## config.mk

```make
export PLATFORM = asap7
export DESIGN_NAME = instruction_fetch_unit
export DESIGN_NICKNAME = d
export VERILOG_FILES = /design/src/rtl/fetch_pkg.sv /design/src/rtl/fetch_queue.sv /design/src/rtl/instruction_fetch_unit.sv
export SDC_FILE = /design/constraint.sdc
export NUM_CORES = 1
export LEC_CHECK = 0
export BUFFER_PORTS_ARGS = -buffer_cell BUFx2_ASAP7_75t_R
export CAP_MARGIN = 15
export CORE_MARGIN = 1.5
export CORE_UTILIZATION = 60
export CORNER = BC
export CTS_BUF_LIST = BUFx8_ASAP7_75t_R
export DETAILED_ROUTE_END_ITERATION = 7
export GPL_ROUTABILITY_DRIVEN = 0
export PLACE_DENSITY = 0.81
export SYNTH_ARGS = -nofsm -noshare
export SYNTH_HDL_FRONTEND = slang
export SYNTH_SLANG_ARGS = --single-unit
```

## constraint.sdc

```tcl
# times in ps, capacitances in fF
create_clock -name clk -period 430 [get_ports clk]
set_clock_uncertainty 15 [all_clocks]
set_input_delay 64.5 -clock clk [delete_from_list [all_inputs] [get_ports clk]]
set_output_delay 64.5 -clock clk [all_outputs]
set_load 5 [all_outputs]
```

## src/rtl/fetch_pkg.sv

```systemverilog
// Shared types for the instruction fetch unit: FSM encoding, widths and queue entry layout.
package fetch_pkg;

    localparam int INSTR_W = 32;
    localparam int ADDR_W  = 32;

    typedef enum logic [1:0] {
        IDLE  = 2'd0,
        RUN   = 2'd1,
        DRAIN = 2'd2
    } fetch_state_e;

    typedef struct packed {
        logic [ADDR_W-1:0]  pc;
        logic [INSTR_W-1:0] instr;
    } fetch_entry_t;

endpackage

```

## src/rtl/fetch_queue.sv

```systemverilog
// Generic synchronous FIFO with push/pop/flush, occupancy count and registered storage head.
// Also intended for the data-side load buffer, so it carries no fetch-specific knowledge.
module fetch_queue #(
    parameter int DEPTH = 4,
    parameter int WIDTH = 64
) (
    input  logic                   clk,
    input  logic                   rst_n,
    input  logic                   push,
    input  logic [WIDTH-1:0]       push_data,
    input  logic                   pop,
    input  logic                   flush,
    output logic [$clog2(DEPTH):0] count,
    output logic [WIDTH-1:0]       head
);

    localparam int PW = $clog2(DEPTH);
    localparam int CW = PW + 1;

    logic [WIDTH-1:0] mem [DEPTH];
    logic [PW-1:0]    wr_ptr;
    logic [PW-1:0]    rd_ptr;
    logic             do_push;
    logic             do_pop;

    // A full queue still accepts a push when the head leaves in the same cycle.
    assign do_pop  = pop & (count != '0);
    assign do_push = push & ((count < CW'(DEPTH)) | do_pop);
    assign head    = mem[rd_ptr];

    always_ff @(posedge clk or negedge rst_n) begin
        if (!rst_n) begin
            wr_ptr <= '0;
            rd_ptr <= '0;
            count  <= '0;
            for (int i = 0; i < DEPTH; i++) mem[i] <= '0;
        end else if (flush) begin
            wr_ptr <= '0;
            rd_ptr <= '0;
            count  <= '0;
        end else begin
            if (do_push) begin
                mem[wr_ptr] <= push_data;
                wr_ptr      <= wr_ptr + PW'(1);
            end
            if (do_pop) rd_ptr <= rd_ptr + PW'(1);
            count <= count + CW'(do_push) - CW'(do_pop);
        end
    end

endmodule

```

## src/rtl/instruction_fetch_unit.sv

```systemverilog
// PC owner and imem read initiator; credit-limited issue, fixed-latency response pipe, decode queue.
// Optional FETCH_STALL_COUNT_EN adds a saturating stall_cycles counter of credit-starved RUN cycles.
//   state | meaning
//   IDLE  | no fetching, waiting for fetch_enable
//   RUN   | issuing requests while credit allows
//   DRAIN | no new requests, waiting for in-flight responses
module instruction_fetch_unit
    import fetch_pkg::*;
#(
    parameter logic [31:0] RESET_PC     = 32'd0,
    parameter int          IMEM_LATENCY = 2,
    parameter int          QUEUE_DEPTH  = 4
) (
    input  logic        clk,
    input  logic        rst_n,
    input  logic        fetch_enable,
    input  logic        redirect_valid,
    input  logic [31:0] redirect_target,
    output logic [31:0] imem_address,
    output logic        imem_read_enable,
    input  logic [31:0] imem_data_in,
    output logic        instr_valid,
    input  logic        instr_ready,
    output logic [31:0] instr_data,
    output logic [31:0] instr_pc,
    output logic        fetch_busy
`ifdef FETCH_STALL_COUNT_EN
    ,
    output logic [31:0] stall_cycles
`endif
);

    fetch_state_e                    state;
    fetch_state_e                    next_state;
    logic [ADDR_W-1:0]               pc;
    logic [IMEM_LATENCY-1:0]         pipe_valid;
    logic [ADDR_W-1:0]               pipe_pc [IMEM_LATENCY];
    logic [$clog2(QUEUE_DEPTH):0]    q_count;
    fetch_entry_t                    q_head;
    fetch_entry_t                    q_push_data;
    logic                            q_push;
    logic                            pop;
    logic                            credit_ok;
    logic                            issue;

    assign pop         = instr_valid & instr_ready;
    assign q_push      = pipe_valid[IMEM_LATENCY-1] & ~redirect_valid;
    assign q_push_data = '{pc: pipe_pc[IMEM_LATENCY-1], instr: imem_data_in};

    // Credit covers the queue, the response pipe and the request on the bus now;
    // a pop this cycle frees one slot, which keeps the stream at one word per cycle.
    assign credit_ok = (int'(q_count) + $countones(pipe_valid) + int'(imem_read_enable)
                        - int'(pop)) < QUEUE_DEPTH;

    always_comb begin
        next_state = state;
        unique case (state)
            IDLE:    next_state = fetch_enable ? RUN : IDLE;
            RUN:     next_state = fetch_enable ? RUN : DRAIN;
            DRAIN:   next_state = fetch_enable ? RUN : ((pipe_valid == '0) ? IDLE : DRAIN);
            default: next_state = IDLE;
        endcase
    end

    // Issue is decided for the state being entered, so the strobe is only ever high in RUN.
    assign issue = (next_state == RUN) & ~redirect_valid & credit_ok;

    always_ff @(posedge clk or negedge rst_n) begin
        if (!rst_n) begin
            state            <= IDLE;
            pc               <= RESET_PC;
            imem_address     <= RESET_PC;
            imem_read_enable <= 1'b0;
            pipe_valid       <= '0;
            for (int i = 0; i < IMEM_LATENCY; i++) pipe_pc[i] <= '0;
        end else begin
            state            <= next_state;
            imem_read_enable <= issue;
            if (redirect_valid) begin
                pc <= redirect_target;
            end else if (issue) begin
                imem_address <= pc;
                pc           <= pc + 32'd1;
            end
            pipe_valid[0] <= imem_read_enable & ~redirect_valid;
            pipe_pc[0]    <= imem_address;
            for (int i = 1; i < IMEM_LATENCY; i++) begin
                pipe_valid[i] <= pipe_valid[i-1] & ~redirect_valid;
                pipe_pc[i]    <= pipe_pc[i-1];
            end
        end
    end

    fetch_queue #(
        .DEPTH (QUEUE_DEPTH),
        .WIDTH ($bits(fetch_entry_t))
    ) u_queue (
        .clk       (clk),
        .rst_n     (rst_n),
        .push      (q_push),
        .push_data (q_push_data),
        .pop       (pop),
        .flush     (redirect_valid),
        .count     (q_count),
        .head      (q_head)
    );

    assign instr_valid = (q_count != '0);
    assign instr_data  = q_head.instr;
    assign instr_pc    = q_head.pc;
    assign fetch_busy  = (q_count != '0) | (|pipe_valid);

`ifdef FETCH_STALL_COUNT_EN
    always_ff @(posedge clk or negedge rst_n) begin
        if (!rst_n) begin
            stall_cycles <= '0;
        end else if ((next_state == RUN) && !redirect_valid && !credit_ok && (stall_cycles != '1)) begin
            stall_cycles <= stall_cycles + 32'd1;
        end
    end
`endif

endmodule
```

==> results of run 1 <==
-- per-layer routing --
layer  share of wire  global-route usage  vias to the layer above
M7                 0                   0                        -
M4              0.13              0.0275                      170
M6                 0                   0                        0
M5             0.028              0.0234                        0
M2              0.34               0.271                    10200
M1                 -                   -                     6723
M3              0.50               0.230                     1343
-- how the worst min path moves through the flow --
stage                     startpoint                          end  cells past startpoint
2_1_floorplan  pipe_pc[32]$_DFF_PN0_         pipe_pc[0]$_DFF_PN0_                      1
3_3_place_gp   pipe_pc[40]$_DFF_PN0_         pipe_pc[8]$_DFF_PN0_                      1
3_5_place_dp   pipe_pc[40]$_DFF_PN0_         pipe_pc[8]$_DFF_PN0_                      1
4_1_cts          redirect_target[10]           pc[10]$_DFFE_PN0P_                      2
5_1_grt          redirect_target[26]           pc[26]$_DFFE_PN0P_                      2
6_report                       rst_n  u_queue.mem[16]$_DFFE_PN0P_                      2
-- area by class of cell --
type	count	area, sq um	area share
clock buffer	53	9.27	0.0290
clock inverter	26	1.55	0.00483
inverter	210	9.20	0.0287
multi-input combinational	1099	108	0.336
sequential	396	150	0.469
tap	158	4.61	0.0144
tie	396	17.3	0.0541
timing repair buffer	252	20.4	0.0638
-- sequential cells by signal, summed over array words and instances (netlist names) --
signal and flops:
pipe_valid 2, u_queue.wr_ptr 2, pc 32, u_queue.mem 256
pipe_pc 64, imem_address 32, imem_read_enable 1, state 2
u_queue.rd_ptr 2, u_queue.count 3
-- per-stage QoR --
| step | hold WS [ps] | setup slack [ps] | area (sq um) | utilization | std cells |
|---|---|---|---|---|---|
| 6_report | 4.67 | 32.2 | 320 | 0.700 | 2590 |
| 5_1_grt | 0.363 | 22.7 | 320 | 0.700 | 2590 |
| 4_1_cts | 0.315 | 39.8 | 320 | 0.699 | 2587 |
| 3_5_place_dp | 16.1 | 41.9 | 305 | 0.667 | 2459 |
| 3_3_place_gp | 16.0 | 49.4 | 305 | 0.667 | 2459 |
| 2_1_floorplan | 15.8 | 86.5 | 294 | - | 2228 |
-- cells by family after synthesis --
logic type                 after synthesis
AOI/OAI and AO/OA                      576
xor gates and xnor gates                 6
adders and majority gates                3
buffers and inverters                  337
DFF                                    396
other                                    1
and+or+nand+nor                        514
-- power groups by stage --
stage	logic, mW	clock network [mW]	registers (mW)
4_1_cts	1.95	1.06	1.88
3_3_place_gp	1.92	0	1.90
6_report	1.94	1.05	1.88
2_1_floorplan	1.49	0	1.86
3_5_place_dp	1.94	0	1.91
5_1_grt	2.03	1.10	1.90
-- worst max-delay path, cell delays in order (launching register included) --
cell and delay, ps:
DFFASRHQNx1 64, NAND3x2 27, AND2x2 24, XNOR2x2 27
FAx1 43, NOR2x1 14, AO221x1 31, AO21x1 23
INVx2 28, BUFx6f 28, AND5x1 32, AO221x1 16
-- cells in the mapped netlist, types with 2 or more instances --
master       instances  share of area
DFFASRHQNx1        396           0.54
AO21x1             253          0.080
INVx1              209          0.033
AND2x2             168          0.053
NAND2x1            133          0.042
BUFx2              112          0.030
NOR2x1             108          0.034
AOI21x1            104          0.044
OA211x2             70          0.030
OA21x2              70          0.026
OR2x2               44          0.014
OAI21x1             37          0.016
OR3x1               21         0.0066
BUFx3               13         0.0041
AO221x1             12         0.0063
AND3x1              11         0.0035
OR4x1               11         0.0041
AO32x1               9         0.0038
AO22x1               7         0.0033
AND4x1               5         0.0018
XNOR2x2              5         0.0029
AOI211x1             4         0.0025
OA31x2               4         0.0032
AND5x1               3         0.0013
NOR3x1               3         0.0017
FAx1                 2         0.0015
OAI22x1              2         0.0011
OR4x2                2        0.00084
-- what timing repair did --
item / in CTS / in global routing
hold buffers: 49 / 1
endpoints found under the hold margin: 82 / 1
resized for setup: 0 / 0
==> flow_summary.yaml, run 1 <==
status:
  outcome: "finished, final reports clean"
synthesis:
  synth_warnings: 1
  synth_compound_gate_area_share: 0.218
  synth_cell_type_count: 43
  synthCells: 1833
  syn_avg_cell_area_sq_um: 0.151
  synth_area_sq_um: 277
  ys_seq_elements: 396
  synthAdderAreaFrac: 0.00195
  synth-xor-area-share: 0.00348
  synth_comb_area_leader: "compound AO/OA/AOI/OAI gates"
  synth_simple_gate_area_frac: 0.166
  synthArstFlopShare: 1.00
  ys.flop_type: "DFFASRHQNx1"
  synth_seq_area_share: 0.543
floorplan:
  die_y_um: 24.5
  die-area_sq_um: 599
  core_area_sq_um: 457
  start_util: 0.605
  io_pins: 168
  dieWidth_um: 24.5
  std_cell_rows: 79
routing:
  wl_per_cell_um: 2.14
  drt_wl_total_mm: 5.55
  drc: 0
  drtAntennaViolNets: 0
  wl_m2_mm: 1.88
  drt_pre_antenna_iters: 4
  via_per_inst: 7.10
  route.vias.total: 18400
  wl_m3_mm: 2.77
  dr_wl_m4_um: 733
  drt_iter0_drc: 470
pwr:
  clkPwrFrac: 0.216
  seqPwrFrac: 0.385
  p_sw_mw: 1.87
  power_density_nw_per_um2: 15200
  internal_power_mw: 3.01
  power_frac_comb: 0.398
  fin_total_pwr_mw: 4.88
  p_sw_frac: 0.383
  ir_drop_v: 0.00836
  leakagePower_nw: 164
setup_path:
  critPathLaunchType: "flip-flop"
  cp.arrival_ps: 432
  timing.rr.start: "u_queue.count[1]$_DFF_PN0_"
  r2r_setup_slack_ps: 32
  r2r_cells: 11
  crit_type: "flip-flop to flip-flop"
  endpoint_kind: "flip-flop"
  startpoint: "u_queue.count[1]$_DFF_PN0_"
  cp-endpoint: "pc[29]$_DFFE_PN0P_"
  path_max_fanout: 26
  cp.required_ps: 464
  r2r-end: "pc[29]$_DFFE_PN0P_"
final_layout:
  final.fill_count: 2321
  synthToLayoutAreaGrowth_pct: 15.8
  final_nets: 2471
  layout_common_cells: "DFFASRHQNx1, TIEHIx1, AO21x1, INVx1, BUFx2"
  drive_above_1_share: 0.282
  num_antenna_cells: 0
clock_tree:
  clkSinkCount: 396
  cts_tree: "built"
  cts_root_buf: "BUFx8"
  cts_max_level: 2
  cts_setup_buffers: 0
  cts-buffers-inserted: 45
  cts.clk_slew.worst_paths_ps: 13
  cts_max_path_buffers: 3
  clkLatencyLatePin_ps: 65
job:
  maxCapViolCount: 0
timing:
  min_period_over_period: 0.925
  min_period_ps: 398
  final_hold_viol_count: 0
  rsz0062_at_grt: "false"
  tightest_slew_ps: 231
  timing.fmax_ghz: 2.51
  setup_viol: 0
  timing.setup.tns_ps: 0
  maxSlewViolCount: 0
  slew-limit-headroom: 0.277
min_path:
  min_path_type: "input port to async pin"
global_route:
  grt_pass1_wl_mm: 8.79
  grt_max_degree: 196
  grt_overflow: 0
  grt_pass1_vias: 16800
  grt_usage: 0.112
placement:
  dp_hpwl_mm: 3.61
  io_buffers: 167
No activity file was read; power rests on OpenSTA's default activity.
==> run 2, diff against run 1 <==
--- a/config.mk
+++ b/config.mk
@@ -8,12 +8,13 @@
 export BUFFER_PORTS_ARGS = -buffer_cell BUFx2_ASAP7_75t_R
 export CAP_MARGIN = 15
 export CORE_MARGIN = 1.5
-export CORE_UTILIZATION = 60
+export CORE_UTILIZATION = 62
 export CORNER = BC
 export CTS_BUF_LIST = BUFx8_ASAP7_75t_R
 export DETAILED_ROUTE_END_ITERATION = 7
 export GPL_ROUTABILITY_DRIVEN = 0
-export PLACE_DENSITY = 0.81
+export PLACE_DENSITY = 0.83
+export REMOVE_ABC_BUFFERS = 1
 export SYNTH_ARGS = -nofsm -noshare
 export SYNTH_HDL_FRONTEND = slang
 export SYNTH_SLANG_ARGS = --single-unit
==> run 2 against run 1 <==
  * The flow now finishes with violations (max-slew violations, negative setup slack)
  * Non-clock buffer count decreased by 7
  * Die area fell by 2.8%
  * Via count grew 2.0%
  * Clock-buffer cell count increased by 3
  * Sequential share of layout area is 0.15 points higher
  * Utilization grew 2.9 points
  * Global-route usage up 0.52 points
  * Cell area decreased by 0.32%
  * Combinational power rose by 2%
  * Sequential cell count is the same
  * Register-to-register slack better by 15 ps
  * Critical path depth fell by 7
  * Critical path type is now flip-flop to primary output
==> flow_summary.yaml, run 2 (synthesis results as in run 1) <==
status:
  outcome: "complete, but fails checks"
  violations: "max-slew violations, negative setup slack"
placement:
  dp_hpwl_mm: 3.67
  dpl_worst_slack_ps: 54.9
  io_buffers: 167
timing:
  min_period_ps: 522
  timing.fmax_ghz: 1.91
  slew-limit-headroom: -0.612
  final_hold_viol_count: 0
  tightest_slew_ps: 516
  setup_viol: 23
  min_period_over_period: 1.21
  rsz0062_at_grt: "false"
  worst_slack_ps: -92.2
  maxSlewViolCount: 81
routing:
  drt_wl_total_mm: 5.72
  drt_pre_antenna_iters: 4
  drc: 0
  drtAntennaViolNets: 0
  via_per_inst: 7.28
  wl_per_cell_um: 2.22
  route.vias.total: 18800
  drt_iter0_drc: 587
pwr:
  clkPwrFrac: 0.220
  leakagePower_nw: 163
  power_frac_comb: 0.401
  p_sw_mw: 1.87
  seqPwrFrac: 0.379
  p_sw_frac: 0.378
  power_density_nw_per_um2: 15500
  ir_drop_v: 0.00735
  internal_power_mw: 3.08
global_route:
  grt_pass1_vias: 17200
  grt_pass1_wl_mm: 9.06
  grt_usage: 0.117
  grt_overflow: 0
  grt_max_degree: 115
floorplan:
  die-area_sq_um: 582
  dieWidth_um: 24.1
  core_area_sq_um: 438
  std_cell_rows: 77
  die_y_um: 24.1
  io_pins: 168
  start_util: 0.632
final_layout:
  largest_reg_flops: 256
  final_nets: 2463
  reg_top3: "u_queue.mem: 256 flops, pipe_pc: 64 flops"
  top_register: "u_queue.mem"
  layout_common_cells: "DFFASRHQNx1, TIEHIx1, AO21x1, INVx1, BUFx2"
  fin_util: 0.729
  drive_above_1_share: 0.284
  synthToLayoutAreaGrowth_pct: 15.4
  num_antenna_cells: 0
  final.fill_count: 2189
job:
  maxCapViolCount: 0
clock_tree:
  cts_resized: 0
  cts_setup_buffers: 0
  cts_max_path_buffers: 3
  clkLatencyLatePin_ps: 65
  cts_root_buf: "BUFx8"
  clkSinkCount: 396
  cts_max_level: 2
  cts_tree: "built"
  cts.clk_slew.worst_paths_ps: 12
  cts-buffers-inserted: 44
setup_path:
  cp.required_ps: 351
  critPathLaunchType: "flip-flop"
  path_max_fanout: 114
  timing.rr.start: "u_queue.count[1]$_DFF_PN0_"
  r2r_setup_slack_ps: 47
  r2r_cells: 11
  cp.arrival_ps: 443
  crit_type: "flip-flop to primary output"
  r2r-end: "pc[6]$_DFFE_PN0P_"
  endpoint_kind: "primary output"
min_path:
  min_path_type: "input port to async pin"
[run 2: worst max-delay path: stages, from the launching register on]
cell,delay [ps]
DFFASRHQNx1,56
BUFx6f,28
OA211x2,90
AO21x1,19
BUFx2,20
[run 2: worst max path at each step]
stage | start | end | slack (ps) | depth (start not counted)
CTS | u_queue.rd_ptr[0]$_DFFE_PN0P_ | instr_data[11] | 46 | 4
floorplan | u_queue.rd_ptr[0]$_DFFE_PN0P_ | instr_data[0] | -616 | 3
global placement | u_queue.count[1]$_DFF_PN0_ | pc[13]$_DFFE_PN0P_ | 61 | 10
global route | u_queue.rd_ptr[0]$_DFFE_PN0P_ | instr_data[22] | 0.4 | 4
detailed placement | u_queue.count[1]$_DFF_PN0_ | pc[13]$_DFFE_PN0P_ | 55 | 10
finish | u_queue.rd_ptr[0]$_DFFE_PN0P_ | instr_data[10] | -92 | 4
[run 2: cell type report]
type                       count  area [sq um]  area share
sequential                   396           150       0.470
timing repair buffer         245          19.4      0.0607
inverter                     210          9.23      0.0289
clock buffer                  56          9.80      0.0307
tie                          396          17.3      0.0543
multi-input combinational   1099           108       0.338
clock inverter                22          1.11     0.00347
tap                          154          4.49      0.0141
[run 2: timing repair]
item	4_1_cts	5_1_grt
hold buffers	46	2
setup endpoints to repair	0	4
endpoints found under the hold margin	137	2
[run 2: through the flow]
step / TNS, ps / power [mW] / instance area [sq um] / cells / hold WS, ps
3_5_place_dp: 0 / 3.84 / 305 / 2452 / 16.1
5_1_grt: 0 / 5.07 / 319 / 2578 / 0.687
4_1_cts: 0 / 4.92 / 319 / 2576 / 0.135
2_1_floorplan: -31650 / 3.45 / 284 / 2101 / 15.8
6_report: -1354 / 4.94 / 319 / 2578 / 0.461
3_3_place_gp: 0 / 3.82 / 305 / 2452 / 15.9
[run 2: power groups by stage]
stage          clock (mW)  combinational, mW  sequential (mW)
3_5_place_dp            0               1.94             1.90
2_1_floorplan           0               1.48             1.97
5_1_grt              1.13               2.05             1.89
6_report             1.09               1.98             1.88
4_1_cts              1.09               1.96             1.87
3_3_place_gp            0               1.92             1.89
[run 2: metal layers]
metal | vias to the layer above | wire length, um | global-route usage
M7 | - | 0 | 0
M6 | 0 | 0 | 0
M5 | 0 | 140 | 0.0197
M4 | 168 | 785 | 0.0290
M3 | 1398 | 2900 | 0.244
M2 | 10500 | 1890 | 0.284
M1 | 6707 | - | -
==> run 3, diff against run 2 <==
--- a/config.mk
+++ b/config.mk
@@ -5,7 +5,7 @@
 export SDC_FILE = /design/constraint.sdc
 export NUM_CORES = 1
 export LEC_CHECK = 0
-export BUFFER_PORTS_ARGS = -buffer_cell BUFx2_ASAP7_75t_R
+export BUFFER_PORTS_ARGS = -buffer_cell BUFx4_ASAP7_75t_R
 export CAP_MARGIN = 15
 export CORE_MARGIN = 1.5
 export CORE_UTILIZATION = 62
==> run 3 against run 2 <==
  * The run now ends clean
  * Final cell count shrank 1.4%
  * Die area did not move
  * Global-route usage decreased by 0.19 points
  * Clock power up 4%
  * Hold slack better by 3.4 ps
  * Sequential share of layout area fell by 0.42 points
  * Clock-buffer cell count rose by 4
  * Power up 3.3%
  * Sequential cell count unchanged
  * Maximum frequency increased by 35%
  * First-iteration DRC count down 9.4%
  * Largest power group unchanged
==> flow_summary.yaml, run 3 (synthesis results as in run 1) <==
floorplan:
  dieWidth_um: 24.1
  die_y_um: 24.1
  io_pins: 168
  start_util: 0.632
  core_area_sq_um: 438
  std_cell_rows: 77
  die-area_sq_um: 582
routing:
  wl_per_cell_um: 2.21
  drtAntennaViolNets: 0
  route.vias.total: 18500
  drt_iter0_drc: 532
  via_per_inst: 7.30
  drt_pre_antenna_iters: 4
  drt_wl_total_mm: 5.63
  drc: 0
setup_path:
  r2r_setup_slack_ps: 50
  endpoint_kind: "primary output"
  path_max_fanout: 64
  cp-endpoint: "instr_pc[2]"
  r2r_cells: 10
  r2r-end: "pc[6]$_DFFE_PN0P_"
  slowest_delay_ps: 67
  worstPathCellList: "INVx2 > OA211x2 > AO21x1 > BUFx4"
  timing.rr.start: "u_queue.count[1]$_DFF_PN0_"
  cp.arrival_ps: 307
  cp.required_ps: 351
  critPathLaunchType: "flip-flop"
  crit_type: "flip-flop to primary output"
  startpoint: "u_queue.rd_ptr[1]$_DFFE_PN0P_"
  cpMaxStageDelayCell: "OA211x2"
timing:
  maxSlewViolCount: 0
  rsz0062_at_grt: "false"
  min_period_over_period: 0.899
  final_hold_viol_count: 0
  slew-limit-headroom: 0.340
  setup_viol: 0
  timing.fmax_ghz: 2.59
  timing.setup.tns_ps: 0
  tightest_slew_ps: 211
  min_period_ps: 386
placement:
  dp_hpwl_mm: 3.67
  io_buffers: 167
  place_inst: 2455
clock_tree:
  cts_max_level: 2
  cts.clk_slew.worst_paths_ps: 13
  clkLatencyLatePin_ps: 65
  cts-buffers-inserted: 45
  cts_root_buf: "BUFx8"
  cts_tree: "built"
  cts_resized: 0
  clkSinkCount: 396
  cts_max_path_buffers: 3
final_layout:
  num_antenna_cells: 0
  layout.cells.non_filler: 2542
  layout_common_cells: "DFFASRHQNx1, TIEHIx1, AO21x1, INVx1, AND2x2"
  top_register: "u_queue.mem"
  largest_reg_flops: 256
  synthToLayoutAreaGrowth_pct: 16.4
  drive_above_1_share: 0.272
  reg_top3: "u_queue.mem: 256 flops, pipe_pc: 64 flops"
  final_nets: 2424
pwr:
  internal_power_mw: 3.25
  leakagePower_nw: 168
  p_sw_mw: 1.86
  seqPwrFrac: 0.367
  ir_drop_v: 0.00738
  clkPwrFrac: 0.220
  power_frac_comb: 0.413
  power_density_nw_per_um2: 15900
  p_sw_frac: 0.364
global_route:
  grt_usage: 0.115
  grt_max_degree: 156
  grt_overflow: 0
  grt_pass1_wl_mm: 8.89
  grt_pass1_vias: 16900
min_path:
  whs_path_depth: 3
  min_path_type: "input port to flip-flop"
job:
  maxCapViolCount: 0
status:
  outcome: "finished, final reports clean"
## run 3: critical path: cells and delay by family, from the launching register on
| family | cells | cell delay (ps) |
|---|---|---|
| DFF | 1 | 45 |
| AOI/OAI and AO/OA | 2 | 88 |
| buffers and inverters | 2 | 85 |
## run 3: worst min-delay path by stage
stage                                     start                     to  slack [ps]
after floorplan           pipe_pc[32]$_DFF_PN0_   pipe_pc[0]$_DFF_PN0_          16
after global placement    pipe_pc[61]$_DFF_PN0_  pipe_pc[29]$_DFF_PN0_          16
after detailed placement  pipe_pc[43]$_DFF_PN0_  pipe_pc[11]$_DFF_PN0_          16
after CTS                   redirect_target[15]     pc[15]$_DFFE_PN0P_         0.2
after global routing        redirect_target[15]     pc[15]$_DFFE_PN0P_         0.2
final                        redirect_target[8]      pc[8]$_DFFE_PN0P_           4
## run 3: final cells by class
class / instances / area, sq um
clock buffer: 60 / 10.5
sequential: 396 / 150
multi-input combinational: 1099 / 108
tie: 396 / 17.3
clock inverter: 22 / 1.05
timing repair buffer: 205 / 21.6
tap: 154 / 4.49
inverter: 210 / 9.23
fill: 2197 / 116
## run 3: through the flow
| step | area [sq um] | hold WS (ps) | power (mW) | util | worst slack [ps] |
|---|---|---|---|---|---|
| 2_1_floorplan | 284 | 15.8 | 3.45 | - | -616 |
| 3_3_place_gp | 310 | 15.9 | 3.99 | 0.708 | 66.5 |
| 3_5_place_dp | 310 | 16.1 | 4.01 | 0.708 | 58.8 |
| 4_1_cts | 322 | 0.206 | 5.12 | 0.734 | 49.4 |
| 5_1_grt | 322 | 0.173 | 5.26 | 0.736 | 37.8 |
| 6_report | 322 | 3.91 | 5.11 | 0.736 | 43.6 |
## run 3: per-layer routing
layer	GRT usage	routed length, um	up-vias
M2	0.281	1880	10300
M6	0	0	0
M4	0.0253	772	161
M1	-	-	6633
M7	0	0	-
M5	0.0222	145	0
M3	0.239	2830	1421
## run 3: power by group through the flow
stage / sequential, mW / clock [mW] / combinational, mW
floorplan: 1.97 / 0 / 1.48
global placement: 1.89 / 0 / 2.09
detailed placement: 1.90 / 0 / 2.11
CTS: 1.87 / 1.13 / 2.12
global route: 1.89 / 1.18 / 2.20
finish: 1.87 / 1.13 / 2.11
## run 3: repair_timing
item	CTS	global route
hold buffers	3	1
endpoints found under the hold margin	4	3
setup buffers	0	0
